$ cat config.mk
export PLATFORM = ihp-sg13g2
export DESIGN_NAME = fetch_ctrl
export DESIGN_NICKNAME = d
export VERILOG_FILES = /design/src/rtl/fetch_ctrl.sv
export SDC_FILE = /design/constraint.sdc
export NUM_CORES = 1
export LEC_CHECK = 0
export ABC_AREA = 1
export CAP_MARGIN = 10
export CORE_MARGIN = 20
export CORE_UTILIZATION = 52
export DETAILED_ROUTE_END_ITERATION = 10
export DONT_BUFFER_PORTS = 1
export GPL_TIMING_DRIVEN = 0
export MAX_ROUTING_LAYER = Metal4
export PLACE_DENSITY = 0.73
export SLEW_MARGIN = 10
export SYNTH_ARGS = -nofsm -noshare
export SYNTH_HDL_FRONTEND = slang
export SYNTH_SLANG_ARGS = --single-unit
$ cat constraint.sdc
create_clock -name clk -period 2.2 [get_ports clk]
set_input_delay 0.33 -clock clk [delete_from_list [all_inputs] [get_ports clk]]
set_output_delay 0.33 -clock clk [all_outputs]
set_load 0.03 [all_outputs]
$ cat src/rtl/fetch_ctrl.sv
// Fetch sequencer: owns the fetch PC, issues one instruction-memory request at a time,
// and presents each returned word with its PC to decode over valid/ready.
//
// state | meaning
// BOOT  | first cycle out of reset, no request yet
// REQ   | request presented at pc, waiting for memory to accept it
// WAIT  | request accepted, waiting for its response
// HOLD  | instruction presented to decode, waiting for inst_ready
// DRAIN | accepted request was killed by a redirect, swallowing its response
module fetch_ctrl #(
    parameter int              ADDR_W   = 32,
    parameter logic [ADDR_W-1:0] RESET_PC = 32'h8000_0000
) (
    input  logic              clk,
    input  logic              rst,
    input  logic              redirect_valid,
    input  logic [ADDR_W-1:0] redirect_pc,
    input  logic              trap_valid,
    input  logic [ADDR_W-1:0] trap_vec,
    output logic              imem_req_valid,
    output logic [ADDR_W-1:0] imem_req_addr,
    input  logic              imem_req_ready,
    input  logic              imem_rsp_valid,
    input  logic [31:0]       imem_rsp_data,
    output logic              inst_valid,
    output logic [ADDR_W-1:0] inst_pc,
    output logic [31:0]       inst_data,
    input  logic              inst_ready,
    output logic [ADDR_W-1:0] fetch_pc
);

    typedef enum logic [2:0] {
        BOOT  = 3'd0,
        REQ   = 3'd1,
        WAIT  = 3'd2,
        HOLD  = 3'd3,
        DRAIN = 3'd4
    } state_t;

    state_t            state_q, state_d;
    logic [ADDR_W-1:0] pc_q, pc_d;
    logic [ADDR_W-1:0] inst_pc_q;
    logic [31:0]       inst_data_q;
    logic              capture;
    logic              redirect;
    logic [ADDR_W-1:0] target;

    // Trap has priority over a branch redirect; targets are forced word-aligned.
    assign redirect = trap_valid | redirect_valid;
    assign target   = (trap_valid ? trap_vec : redirect_pc) & ~ADDR_W'(3);

    always_comb begin
        state_d = state_q;
        pc_d    = pc_q;
        capture = 1'b0;
        unique case (state_q)
            BOOT: begin
                state_d = REQ;
                if (redirect) pc_d = target;
            end
            REQ: begin
                if (redirect) begin
                    pc_d    = target;
                    state_d = imem_req_ready ? DRAIN : REQ;
                end else if (imem_req_ready) begin
                    state_d = WAIT;
                end
            end
            WAIT: begin
                if (redirect) begin
                    pc_d    = target;
                    state_d = imem_rsp_valid ? REQ : DRAIN;
                end else if (imem_rsp_valid) begin
                    capture = 1'b1;
                    pc_d    = pc_q + ADDR_W'(4);
                    state_d = HOLD;
                end
            end
            HOLD: begin
                if (redirect) begin
                    pc_d    = target;
                    state_d = REQ;
                end else if (inst_ready) begin
                    state_d = REQ;
                end
            end
            DRAIN: begin
                // A response arriving with a redirect still completes the drain.
                if (redirect) pc_d = target;
                if (imem_rsp_valid) state_d = REQ;
            end
            default: begin
                state_d = BOOT;
                pc_d    = RESET_PC;
            end
        endcase
    end

    always_ff @(posedge clk or posedge rst) begin
        if (rst) begin
            state_q     <= BOOT;
            pc_q        <= RESET_PC;
            inst_pc_q   <= '0;
            inst_data_q <= '0;
        end else begin
            state_q <= state_d;
            pc_q    <= pc_d;
            if (capture) begin
                inst_pc_q   <= pc_q;
                inst_data_q <= imem_rsp_data;
            end
        end
    end

    assign imem_req_valid = (state_q == REQ);
    assign imem_req_addr  = pc_q;
    assign fetch_pc       = pc_q;
    assign inst_valid     = (state_q == HOLD);
    assign inst_pc        = inst_pc_q;
    assign inst_data      = inst_data_q;

endmodule

==> impl_metrics.csv, run 1 <==
group,metric,value,unit
yosys,synth_flop_cell,"dfrbpq_1",
setup_path,crit_type,"flop to flop",
place,placed_cells,601,
yosys,synth_top_area_share,52.8,%
routing,ant_nets,0,
timing,setup_slack,-42.0,ps
setup_path,cp_common_cell,"nor3_2",
timing,rsz0062_at_grt,"true",
routing,dr_wl_metal3,10900,um
timing,clock_skew,3.25,ps
setup_path,critical-path-slowest-cell,"dfrbpq_2",
cts,htree_levels,4,
yosys,ys_warn_count,1,
cells_and_area,seq_area,4660,sq um
routing,vias,4147,
setup_path,cp.required,2410,ps
yosys,synth_common_cells,"117 x nand2_1, 95 x dfrbpq_1, 62 x buf_1, 58 x inv_1, 46 x mux2_1",
timing,tns,-94.6,ps
cts,clockBufferDepth,2,
setup_path,cp_cell_sequence,"nand2_2, nor3_2, nand4_1, buf_2, nor3_2, nand4_1, buf_2, nor3_2, nand4_1, buf_2, nor3_2, nand3_1, buf_4, nor2_2, buf_1, nand2_2, nand2_2, nand3_1, a22oi_1",
die,taps,0,
routing,dr.pass1.iters,4,
timing,period_share,102,%
global_route,grtUsageTotal,14.8,%
die,die_w,170,um
pwr,powerDensity,751,nW/um^2
place,numPortBuffers,0,
routing,wl_per_cell,36.4,um
yosys,syn_inst,555,
timing,relSlewSlack,77.2,%
setup_path,cp_num_buf_inv,5,
timing,fmax,446,MHz
yosys,yosys-top-cells-area,"dfrbpq_1 53%, nand2_1 9.6%, mux2_1 9.5%, buf_1 5.1%, o21ai_1 4.3%",
yosys,ys_ff_latch,95,
min_path,min_path_type,"input port to flop",
die,start_util,54.5,%
routing,route.detailed.drc,0,
cells_and_area,final_nets,746,
place,pre_cts_ws,-593,ps
yosys,synth-seq-area-share,52.8,%
die,die_area,29000,sq um
global_route,grt_antenna_before_repair,0,
cells_and_area,syn2layout_area_growth,10.6,%
global_route,grt.overflow.total,0,
die,core_area,16200,sq um
cts,cts_root_buf,"buf_4",
pwr,p_leak,446,nW
timing,timing.hold.ws,122,ps
timing,worst_pin_slew,572,ps
die,design.portCount,233,
outcome,violations,"fanout limit, setup timing",
routing,metal2Wirelength,11800,um
cts,clk_latency,340,ps
yosys,yosysUniqueCellTypes,24,
cells_and_area,drive_gt1_share,6.23,%
global_route,grt_max_degree,17,
routing,drtIter0Drc,259,
timing,drv_fanout,1,
timing,hold_viol,0,
setup_path,slowest_delay,260,ps
setup_path,critical_path.top_delay_family,"simple AND/OR/NAND/NOR gates",
cts,numCtsBuffers,17,
outcome,outcome,"complete, but fails checks",
cells_and_area,multi_input_area,3350,sq um
yosys,syn_avg_cell_area,15.9,sq um
cts,clkTransAtPathRegs,40,ps
cells_and_area,final_cells,642,
cells_and_area,diodes,0,
job,maxCapViolCount,0,
pwr,peakVddDrop,0.00726,V
global_route,first_global_vias,4261,
routing,wl_metal4,598,um
yosys,post-synth-top-count-cell,"nand2_1",
die,num_rows,33,
setup_path,critPathLaunchType,"flop",
die,fp.dieH,170,um
place,place_congestion,0.725,
timing,finalCriticalPeriod,2240,ps
setup_path,path_max_fanout,4,
global_route,grt_pass1_wl,33300,um
yosys,synth_top_area_cell,"dfrbpq_1",
cts,cts_tree,"built",
cts,cts.sinks,95,
setup_path,arrival,2450,ps
setup_path,endpoint_kind,"flop",
routing,via_per_inst,6.46,
timing,setup_viol,3,
cells_and_area,fill_cells,868,
routing,wl,23300,um
yosys,syn_area,8820,sq um
timing,slew_violations,0,
place,dp_hpwl,19400,um
-- cell families after synthesis --
| family | Yosys count | share of synthesized area, % |
|---|---|---|
| other | 1 | 0.0823 |
| buffers and inverters | 123 | 9.24 |
| AO/OA/AOI/OAI | 112 | 12.4 |
| multiplexers | 46 | 9.47 |
| AND/OR/NAND/NOR | 178 | 16.1 |
| flip-flops | 95 | 52.8 |
-- cells in the final DEF, fill, tap and decap left out, types with 3 or more instances in the layout --
| master | count |
|---|---|
| nand2_2 | 4 |
| buf_1 | 122 |
| a21oi_1 | 37 |
| nand2_1 | 114 |
| buf_2 | 3 |
| inv_1 | 58 |
| mux2_1 | 46 |
| nand2b_1 | 3 |
| tielo | 6 |
| o21ai_1 | 42 |
| nand4_1 | 3 |
| buf_8 | 17 |
| dfrbpq_2 | 4 |
| nand3_1 | 24 |
| nor3_2 | 5 |
| a22oi_1 | 28 |
| dfrbpq_1 | 91 |
| nor3_1 | 5 |
| nor2_1 | 18 |
-- power by group --
part | switching, mW | internal (mW) | total [mW]
sequential | 1.24 | 3.53 | 4.77
clock | 0.422 | 0.550 | 0.972
combinational | 1.04 | 0.538 | 1.58
total | 2.71 | 4.62 | 7.32
-- worst reg2reg max path, stage delays in order (launching register included) --
cell      delay [ps]
dfrbpq_2         260
nand2_2           90
nor3_2           110
nand4_1          110
buf_2            120
nor3_2            90
nand4_1          110
buf_2            120
nor3_2            90
nand4_1          110
buf_2            120
nor3_2           130
nand3_1          110
buf_4            110
nor2_2            80
buf_1            100
nand2_2           60
nand2_2           30
nand3_1           70
a22oi_1           90
-- final timing paths --
kind | start | end | slack, ps | cells past startpoint
min in group asynchronous | rst | inst_data[27] | 430 | 3
worst min register to register | fetch_pc[31] | inst_pc[31] | 340 | 1
max in group asynchronous | rst | inst_pc[19] | 1180 | 5
worst min-delay path | imem_rsp_data[21] | inst_data[21] | 120 | 1
worst max-delay path | fetch_pc[2] | fetch_pc[29] | -40 | 19
worst max register to register | fetch_pc[2] | fetch_pc[29] | -40 | 19
-- state kept, by name, summed over array words and instances (netlist names) --
signal,cells
inst_data,32
state_q,3
fetch_pc,30
inst_pc,30
-- routing by layer --
| metal | up-vias | share of wire, % | GRT usage, % |
|---|---|---|---|
| Metal1 | 2068 | - | - |
| Metal2 | 1973 | 51 | 25.8 |
| Metal3 | 106 | 47 | 17.6 |
| Metal4 | 0 | 2.6 | 0 |
| Metal5 | - | 0 | - |
-- per-stage QoR --
step                instance area [sq um]  utilization, %  power, mW
floorplan                            8850               -       5.80
global placement                     8850            54.8       6.28
detailed placement                   9150            56.6       6.38
CTS                                  9650            59.7       7.36
global route                         9750            60.3       7.65
finish                               9750            60.3       7.32
-- cell type report --
cell class	instances	share of cell area (%)
Sequential cell	95	47.8
Clock buffer	17	4.02
Buffer	63	4.86
Inverter	60	3.52
Multi-Input combinational cell	336	34.4
Timing Repair Buffer	64	4.90
Tie cell	6	0.447
Clock inverter	1	0.0558
-- timing repair --
item / 4_1_cts / 5_1_grt
hold buffers: 0 / 0
setup buffers: 12 / 10
setup endpoints to repair: 10 / 8
gates resized for setup: 4 / 4
pin swaps: 6 / 8
(Power assumes the default switching activity.)
==> run 2, diff against run 1 <==
Settings changed: ABC_AREA 1 to unset.
==> impl_metrics.csv, run 2 <==
group,metric,value,unit
outcome,outcome,"complete, but fails checks",
outcome,violations,"fanout limit",
global_route,grt_pass1_wl,34000,um
routing,vias,4041,
setup_path,path_max_fanout,8,
die,fp.dieH,173,um
die,die_area,30000,sq um
yosys,post-synth-top-count-cell,"dfrbpq_1",
min_path,min_path_type,"input port to flop",
place,numPortBuffers,0,
global_route,grt_max_degree,17,
cts,numCtsBuffers,17,
timing,drv_fanout,1,
place,place_congestion,0.779,
job,maxCapViolCount,0,
min_path,holdPathStages,1,
setup_path,endpoint_kind,"flop",
yosys,yosys-top-cells-area,"dfrbpq_1 50%, mux2_1 16%, o21ai_1 5.0%, buf_1 3.8%, a22oi_1 2.5%",
routing,via_per_inst,6.99,
setup_path,slowest_delay,190,ps
routing,ant_nets,0,
setup_path,cp_num_buf_inv,7,
timing,tns,0,ps
timing,period_share,81.4,%
routing,route.detailed.drc,0,
yosys,synth_top_area_share,50.4,%
routing,wl_per_cell,40.5,um
pwr,peakVddDrop,0.00553,V
cts,clkTransAtPathRegs,40,ps
setup_path,r2r-start,"state_q[0]",
die,design.portCount,233,
cts,post_cts_resized,0,
cts,htree_levels,4,
timing,hold_viol,0,
global_route,grtUsageTotal,14.3,%
timing,timing.hold.ws,122,ps
cts,ctsHoldBuffers,0,
pwr,powerDensity,574,nW/um^2
timing,slew_violations,0,
routing,drtIter0Drc,367,
cells_and_area,postLayoutCellArea,9980,sq um
cts,cts_root_buf,"buf_4",
cts,clockBufferDepth,2,
cells_and_area,drive_gt1_share,9.00,%
setup_path,critical_path.top_delay_family,"buffers and inverters",
cells_and_area,diodes,0,
pwr,p_leak,502,nW
cts,cts_tree,"built",
timing,setup_viol,0,
yosys,synth-seq-area-share,50.4,%
setup_path,r2r_slack,410,ps
cells_and_area,largest_reg_flops,32,
cts,clk_latency,340,ps
yosys,syn_inst,511,
yosys,ys_warn_count,1,
min_path,min_from,"imem_rsp_data[4]",
die,num_rows,34,
die,die_w,173,um
routing,dr.pass1.iters,4,
cts,cts.sinks,95,
timing,fmax,558,MHz
timing,finalCriticalPeriod,1790,ps
cells_and_area,layout_commonest_cell,"dfrbpq_1",
global_route,grt.overflow.total,0,
global_route,grt_antenna_before_repair,0,
setup_path,critPathLaunchType,"flop",
setup_path,cp.required,2420,ps
global_route,first_global_vias,4191,
place,dp_hpwl,19100,um
yosys,synth_flop_cell,"dfrbpq_1",
timing,relSlewSlack,87.2,%
setup_path,cp_cell_sequence,"buf_4, buf_1, or2_1, buf_2, o21ai_1, and2_1, buf_4, buf_1, buf_4, buf_1, a21oi_1, a21o_1",
yosys,yosysUniqueCellTypes,32,
timing,worst_pin_slew,322,ps
yosys,synth_common_cells,"95 x dfrbpq_1, 82 x mux2_1, 51 x o21ai_1, 48 x buf_1, 26 x nand2_1",
die,start_util,54.0,%
place,placed_area,9570,sq um
cells_and_area,syn2layout_area_growth,8.16,%
yosys,syn_avg_cell_area,18.1,sq um
setup_path,r2r_cells,12,
cells_and_area,final_nets,682,
cts,postCtsSetupBuffers,0,
yosys,synth_top_area_cell,"dfrbpq_1",
timing,clock_skew,7.49,ps
setup_path,rr_endpoint,"fetch_pc[20]",
setup_path,crit_type,"flop to flop",
min_path,whs_endpoint,"inst_data[4]",
setup_path,cp.depth,12,
yosys,ys_ff_latch,95,
cells_and_area,mostFrequentLayoutCells,"95 x dfrbpq_1, 92 x buf_1, 82 x mux2_1, 51 x o21ai_1, 26 x nand2_1",
timing,rsz0062_at_grt,"false",
setup_path,critical-path-slowest-cell,"buf_1",
setup_path,arrival,2010,ps
routing,wl,23400,um
yosys,syn_area,9230,sq um
die,taps,0,
die,core_area,17100,sq um
-- run 2: changes by cell type in the layout (fill, tap and decap cells not counted), sizes merged, moves of 10 or more --
cell,previous run,this run
and2,0,14
nand2,118,26
inv,61,14
mux2,46,83
nand4,3,13
a21oi,38,16
-- run 2: per-stage QoR --
stage / worst slack [ps] / std cells / util [%] / power, mW
finish: 409 / 578 / 58.4 / 5.73
CTS: 442 / 577 / 58.4 / 5.77
detailed placement: 389 / 559 / 56.0 / 4.79
floorplan: 23.9 / 516 / - / 4.43
global route: 337 / 578 / 58.4 / 5.97
global placement: -599 / 516 / 54.2 / 4.73
-- run 2: worst max-delay path by stage --
| stage | start | end |
|---|---|---|
| global placement | rst | inst_data[28] |
| CTS | state_q[0] | fetch_pc[21] |
| global route | state_q[0] | fetch_pc[17] |
| detailed placement | trap_valid | fetch_pc[4] |
| floorplan | rst | fetch_pc[10] |
| finish | state_q[0] | fetch_pc[20] |
-- run 2: power by group --
part	internal, mW	switching (mW)
clock	0.550	0.421
sequential	2.95	0.732
combinational	0.419	0.661
-- run 2: routing by layer --
layer / track usage, % / wire length [um]
Metal2: 24.6 / 11300
Metal3: 17.4 / 11300
Metal4: 0 / 776
Metal5: - / 0
-- run 2: cells by family after synthesis --
kind of cell / Yosys count / share of synthesized area [%]
compound gates: 92 / 9.65
buf+inv: 91 / 8.34
flops: 95 / 50.4
mux: 83 / 16.3
other cells: 1 / 0.0787
simple gates: 149 / 15.1
-- run 2: final cells by class --
cell class | instances | area [sq um]
fillers | 880 | 7110
flip-flops and latches | 95 | 4650
multi-input cells | 324 | 3800
plain buffers | 78 | 699
clock buffers | 17 | 392
repair buffers | 44 | 319
inverters | 13 | 70.8
tie cells | 6 | 43.5
clock inverters | 1 | 5.44
-- run 2: worst reg2reg max path, stage by stage, from the launching register on --
cell and delay, ps:
dfrbpq_1 170, buf_4 70, buf_1 120, or2_1 130, buf_2 90, o21ai_1 110, and2_1 150, buf_4 90
buf_1 190, buf_4 170, buf_1 190, a21oi_1 80, a21o_1 110
==> run 3, diff against run 2 <==
Settings changed: PLACE_DENSITY 0.73 to 0.7.
Clock period 2.2 ns to 1.7 ns, I/O delays scaled along.
==> impl_metrics.csv, run 3 (synthesized netlist as in run 2, its figures left out) <==
group,metric,value,unit
cells_and_area,final_nets,690,
cts,htree_levels,4,
setup_path,critical_path.top_delay_family,"buffers and inverters",
routing,wl_per_cell,40.6,um
timing,setup_viol,0,
cells_and_area,drive_gt1_share,11.4,%
setup_path,arrival,1850,ps
setup_path,critical-path-slowest-cell,"buf_1",
cells_and_area,post-route-util,59.2,%
setup_path,cp.required,1910,ps
routing,top_layer_used,"Metal4",
setup_path,cp_common_cell,"buf_2",
die,die_w,173,um
die,fp.dieH,173,um
die,design.portCount,233,
cells_and_area,diodes,0,
cells_and_area,mostFrequentLayoutCells,"92 x dfrbpq_1, 83 x buf_1, 82 x mux2_1, 51 x o21ai_1, 30 x buf_2",
cells_and_area,fill_cells,870,
pwr,powerDensity,736,nW/um^2
setup_path,critPathLaunchType,"flop",
timing,period_share,96.1,%
pwr,p_leak,500,nW
global_route,grtUsageTotal,14.6,%
die,start_util,54.0,%
die,num_rows,34,
cells_and_area,largest_reg_flops,32,
timing,hold_viol,0,
routing,vias,4135,
routing,metal2Wirelength,11600,um
timing,clock_skew,11.4,ps
timing,fmax,612,MHz
cts,clkTransAtPathRegs,40,ps
timing,worst_pin_slew,331,ps
setup_path,crit_type,"flop to flop",
cts,clk_latency,340,ps
job,maxCapViolCount,0,
global_route,grt.overflow.total,0,
routing,dr.pass1.iters,4,
outcome,violations,"fanout limit",
pwr,peakVddDrop,0.00551,V
setup_path,slowest_delay,210,ps
die,taps,0,
cts,clockBufferDepth,2,
pwr,total_power,7.45,mW
routing,route.detailed.drc,0,
timing,finalCriticalPeriod,1630,ps
routing,wl,23800,um
cts,cts_tree,"built",
global_route,grt_antenna_before_repair,0,
die,core_area,17100,sq um
setup_path,cp_cell_sequence,"buf_4, buf_1, nand2b_1, nor2_1, buf_2, buf_1, buf_2, buf_2, a22oi_1, o21ai_1",
cts,cts_root_buf,"buf_4",
global_route,grt_pass1_wl,34400,um
timing,relSlewSlack,86.8,%
setup_path,r2r-start,"state_q[0]",
timing,drv_fanout,1,
cells_and_area,layout_commonest_cell,"dfrbpq_1",
place,numPortBuffers,0,
global_route,first_global_vias,4157,
setup_path,path_max_fanout,8,
routing,ant_nets,0,
setup_path,cp-startpoint,"state_q[0]",
place,place_congestion,0.798,
routing,drtIter0Drc,304,
cts,numCtsBuffers,17,
cts,cts.sinks,95,
cells_and_area,syn2layout_area_growth,9.68,%
global_route,grt_max_degree,17,
min_path,min_from,"imem_rsp_valid",
min_path,min_path_type,"input port to flop",
routing,via_per_inst,7.06,
setup_path,endpoint_kind,"flop",
place,dp_hpwl,19400,um
routing,dr_wl_metal3,11400,um
setup_path,cp_num_buf_inv,6,
routing,wl_metal4,777,um
outcome,outcome,"complete, but fails checks",
timing,slew_violations,0,
die,die_area,30000,sq um
## run 3: cell count changes in the layout (fill, tap and decap cells not counted)
cell / change
buf_2: +11
dfrbpq_2: +3
inv_2: +1
buf_1: -9
dlygate4sd3_1: +6
dfrbpq_1: -3
inv_1: -1
## run 3: repair_timing
item,4_1_cts,5_1_grt
resized for setup,4,10
endpoints found under the setup margin,22,38
endpoints found under the hold margin,0,6
hold buffers,0,6
pin swaps,0,1
setup buffers,0,3
## run 3: worst paths after layout
path / endpoint / slack [ps] / cells after the start
min in group asynchronous: inst_data[6] / 360 / 3
worst min register to register: inst_pc[31] / 350 / 1
worst min-delay path: state_q[0] / 40 / 2
worst max-delay path: fetch_pc[5] / 70 / 10
max in group asynchronous: inst_data[19] / 670 / 5
worst max register to register: fetch_pc[5] / 70 / 10
## run 3: metal layers
layer   vias to the layer above  global-route usage (%)
Metal1                     1994                       -
Metal2                     2022                    25.1
Metal3                      119                    17.5
Metal4                        0                   0.225
Metal5                        -                       -
## run 3: final cells by class
cell class | count | area [sq um] | share of cell area, %
clock inverter | 1 | 5.44 | 0.0538
tie | 6 | 43.5 | 0.430
multi-input combinational | 324 | 3800 | 37.5
inverter | 13 | 72.6 | 0.717
clock buffer | 17 | 392 | 3.87
sequential | 95 | 4660 | 46.0
timing repair buffer | 52 | 452 | 4.46
buffer | 78 | 699 | 6.90
## run 3: power breakdown
part           switching, mW  internal, mW
sequential             0.945          3.82
combinational          0.858         0.552
clock                  0.558         0.712
## run 3: stage by stage
step	setup slack (ps)	TNS, ps	hold WS, ps	area [sq um]	cells
6_report	66.6	0	37.7	10100	586
4_1_cts	18.9	0	20.5	9980	577
2_1_floorplan	383	0	295	9260	516
3_5_place_dp	-50.4	-496	330	9580	559
5_1_grt	-10.5	-10.5	1.69	10100	586
3_3_place_gp	71.9	0	324	9260	516
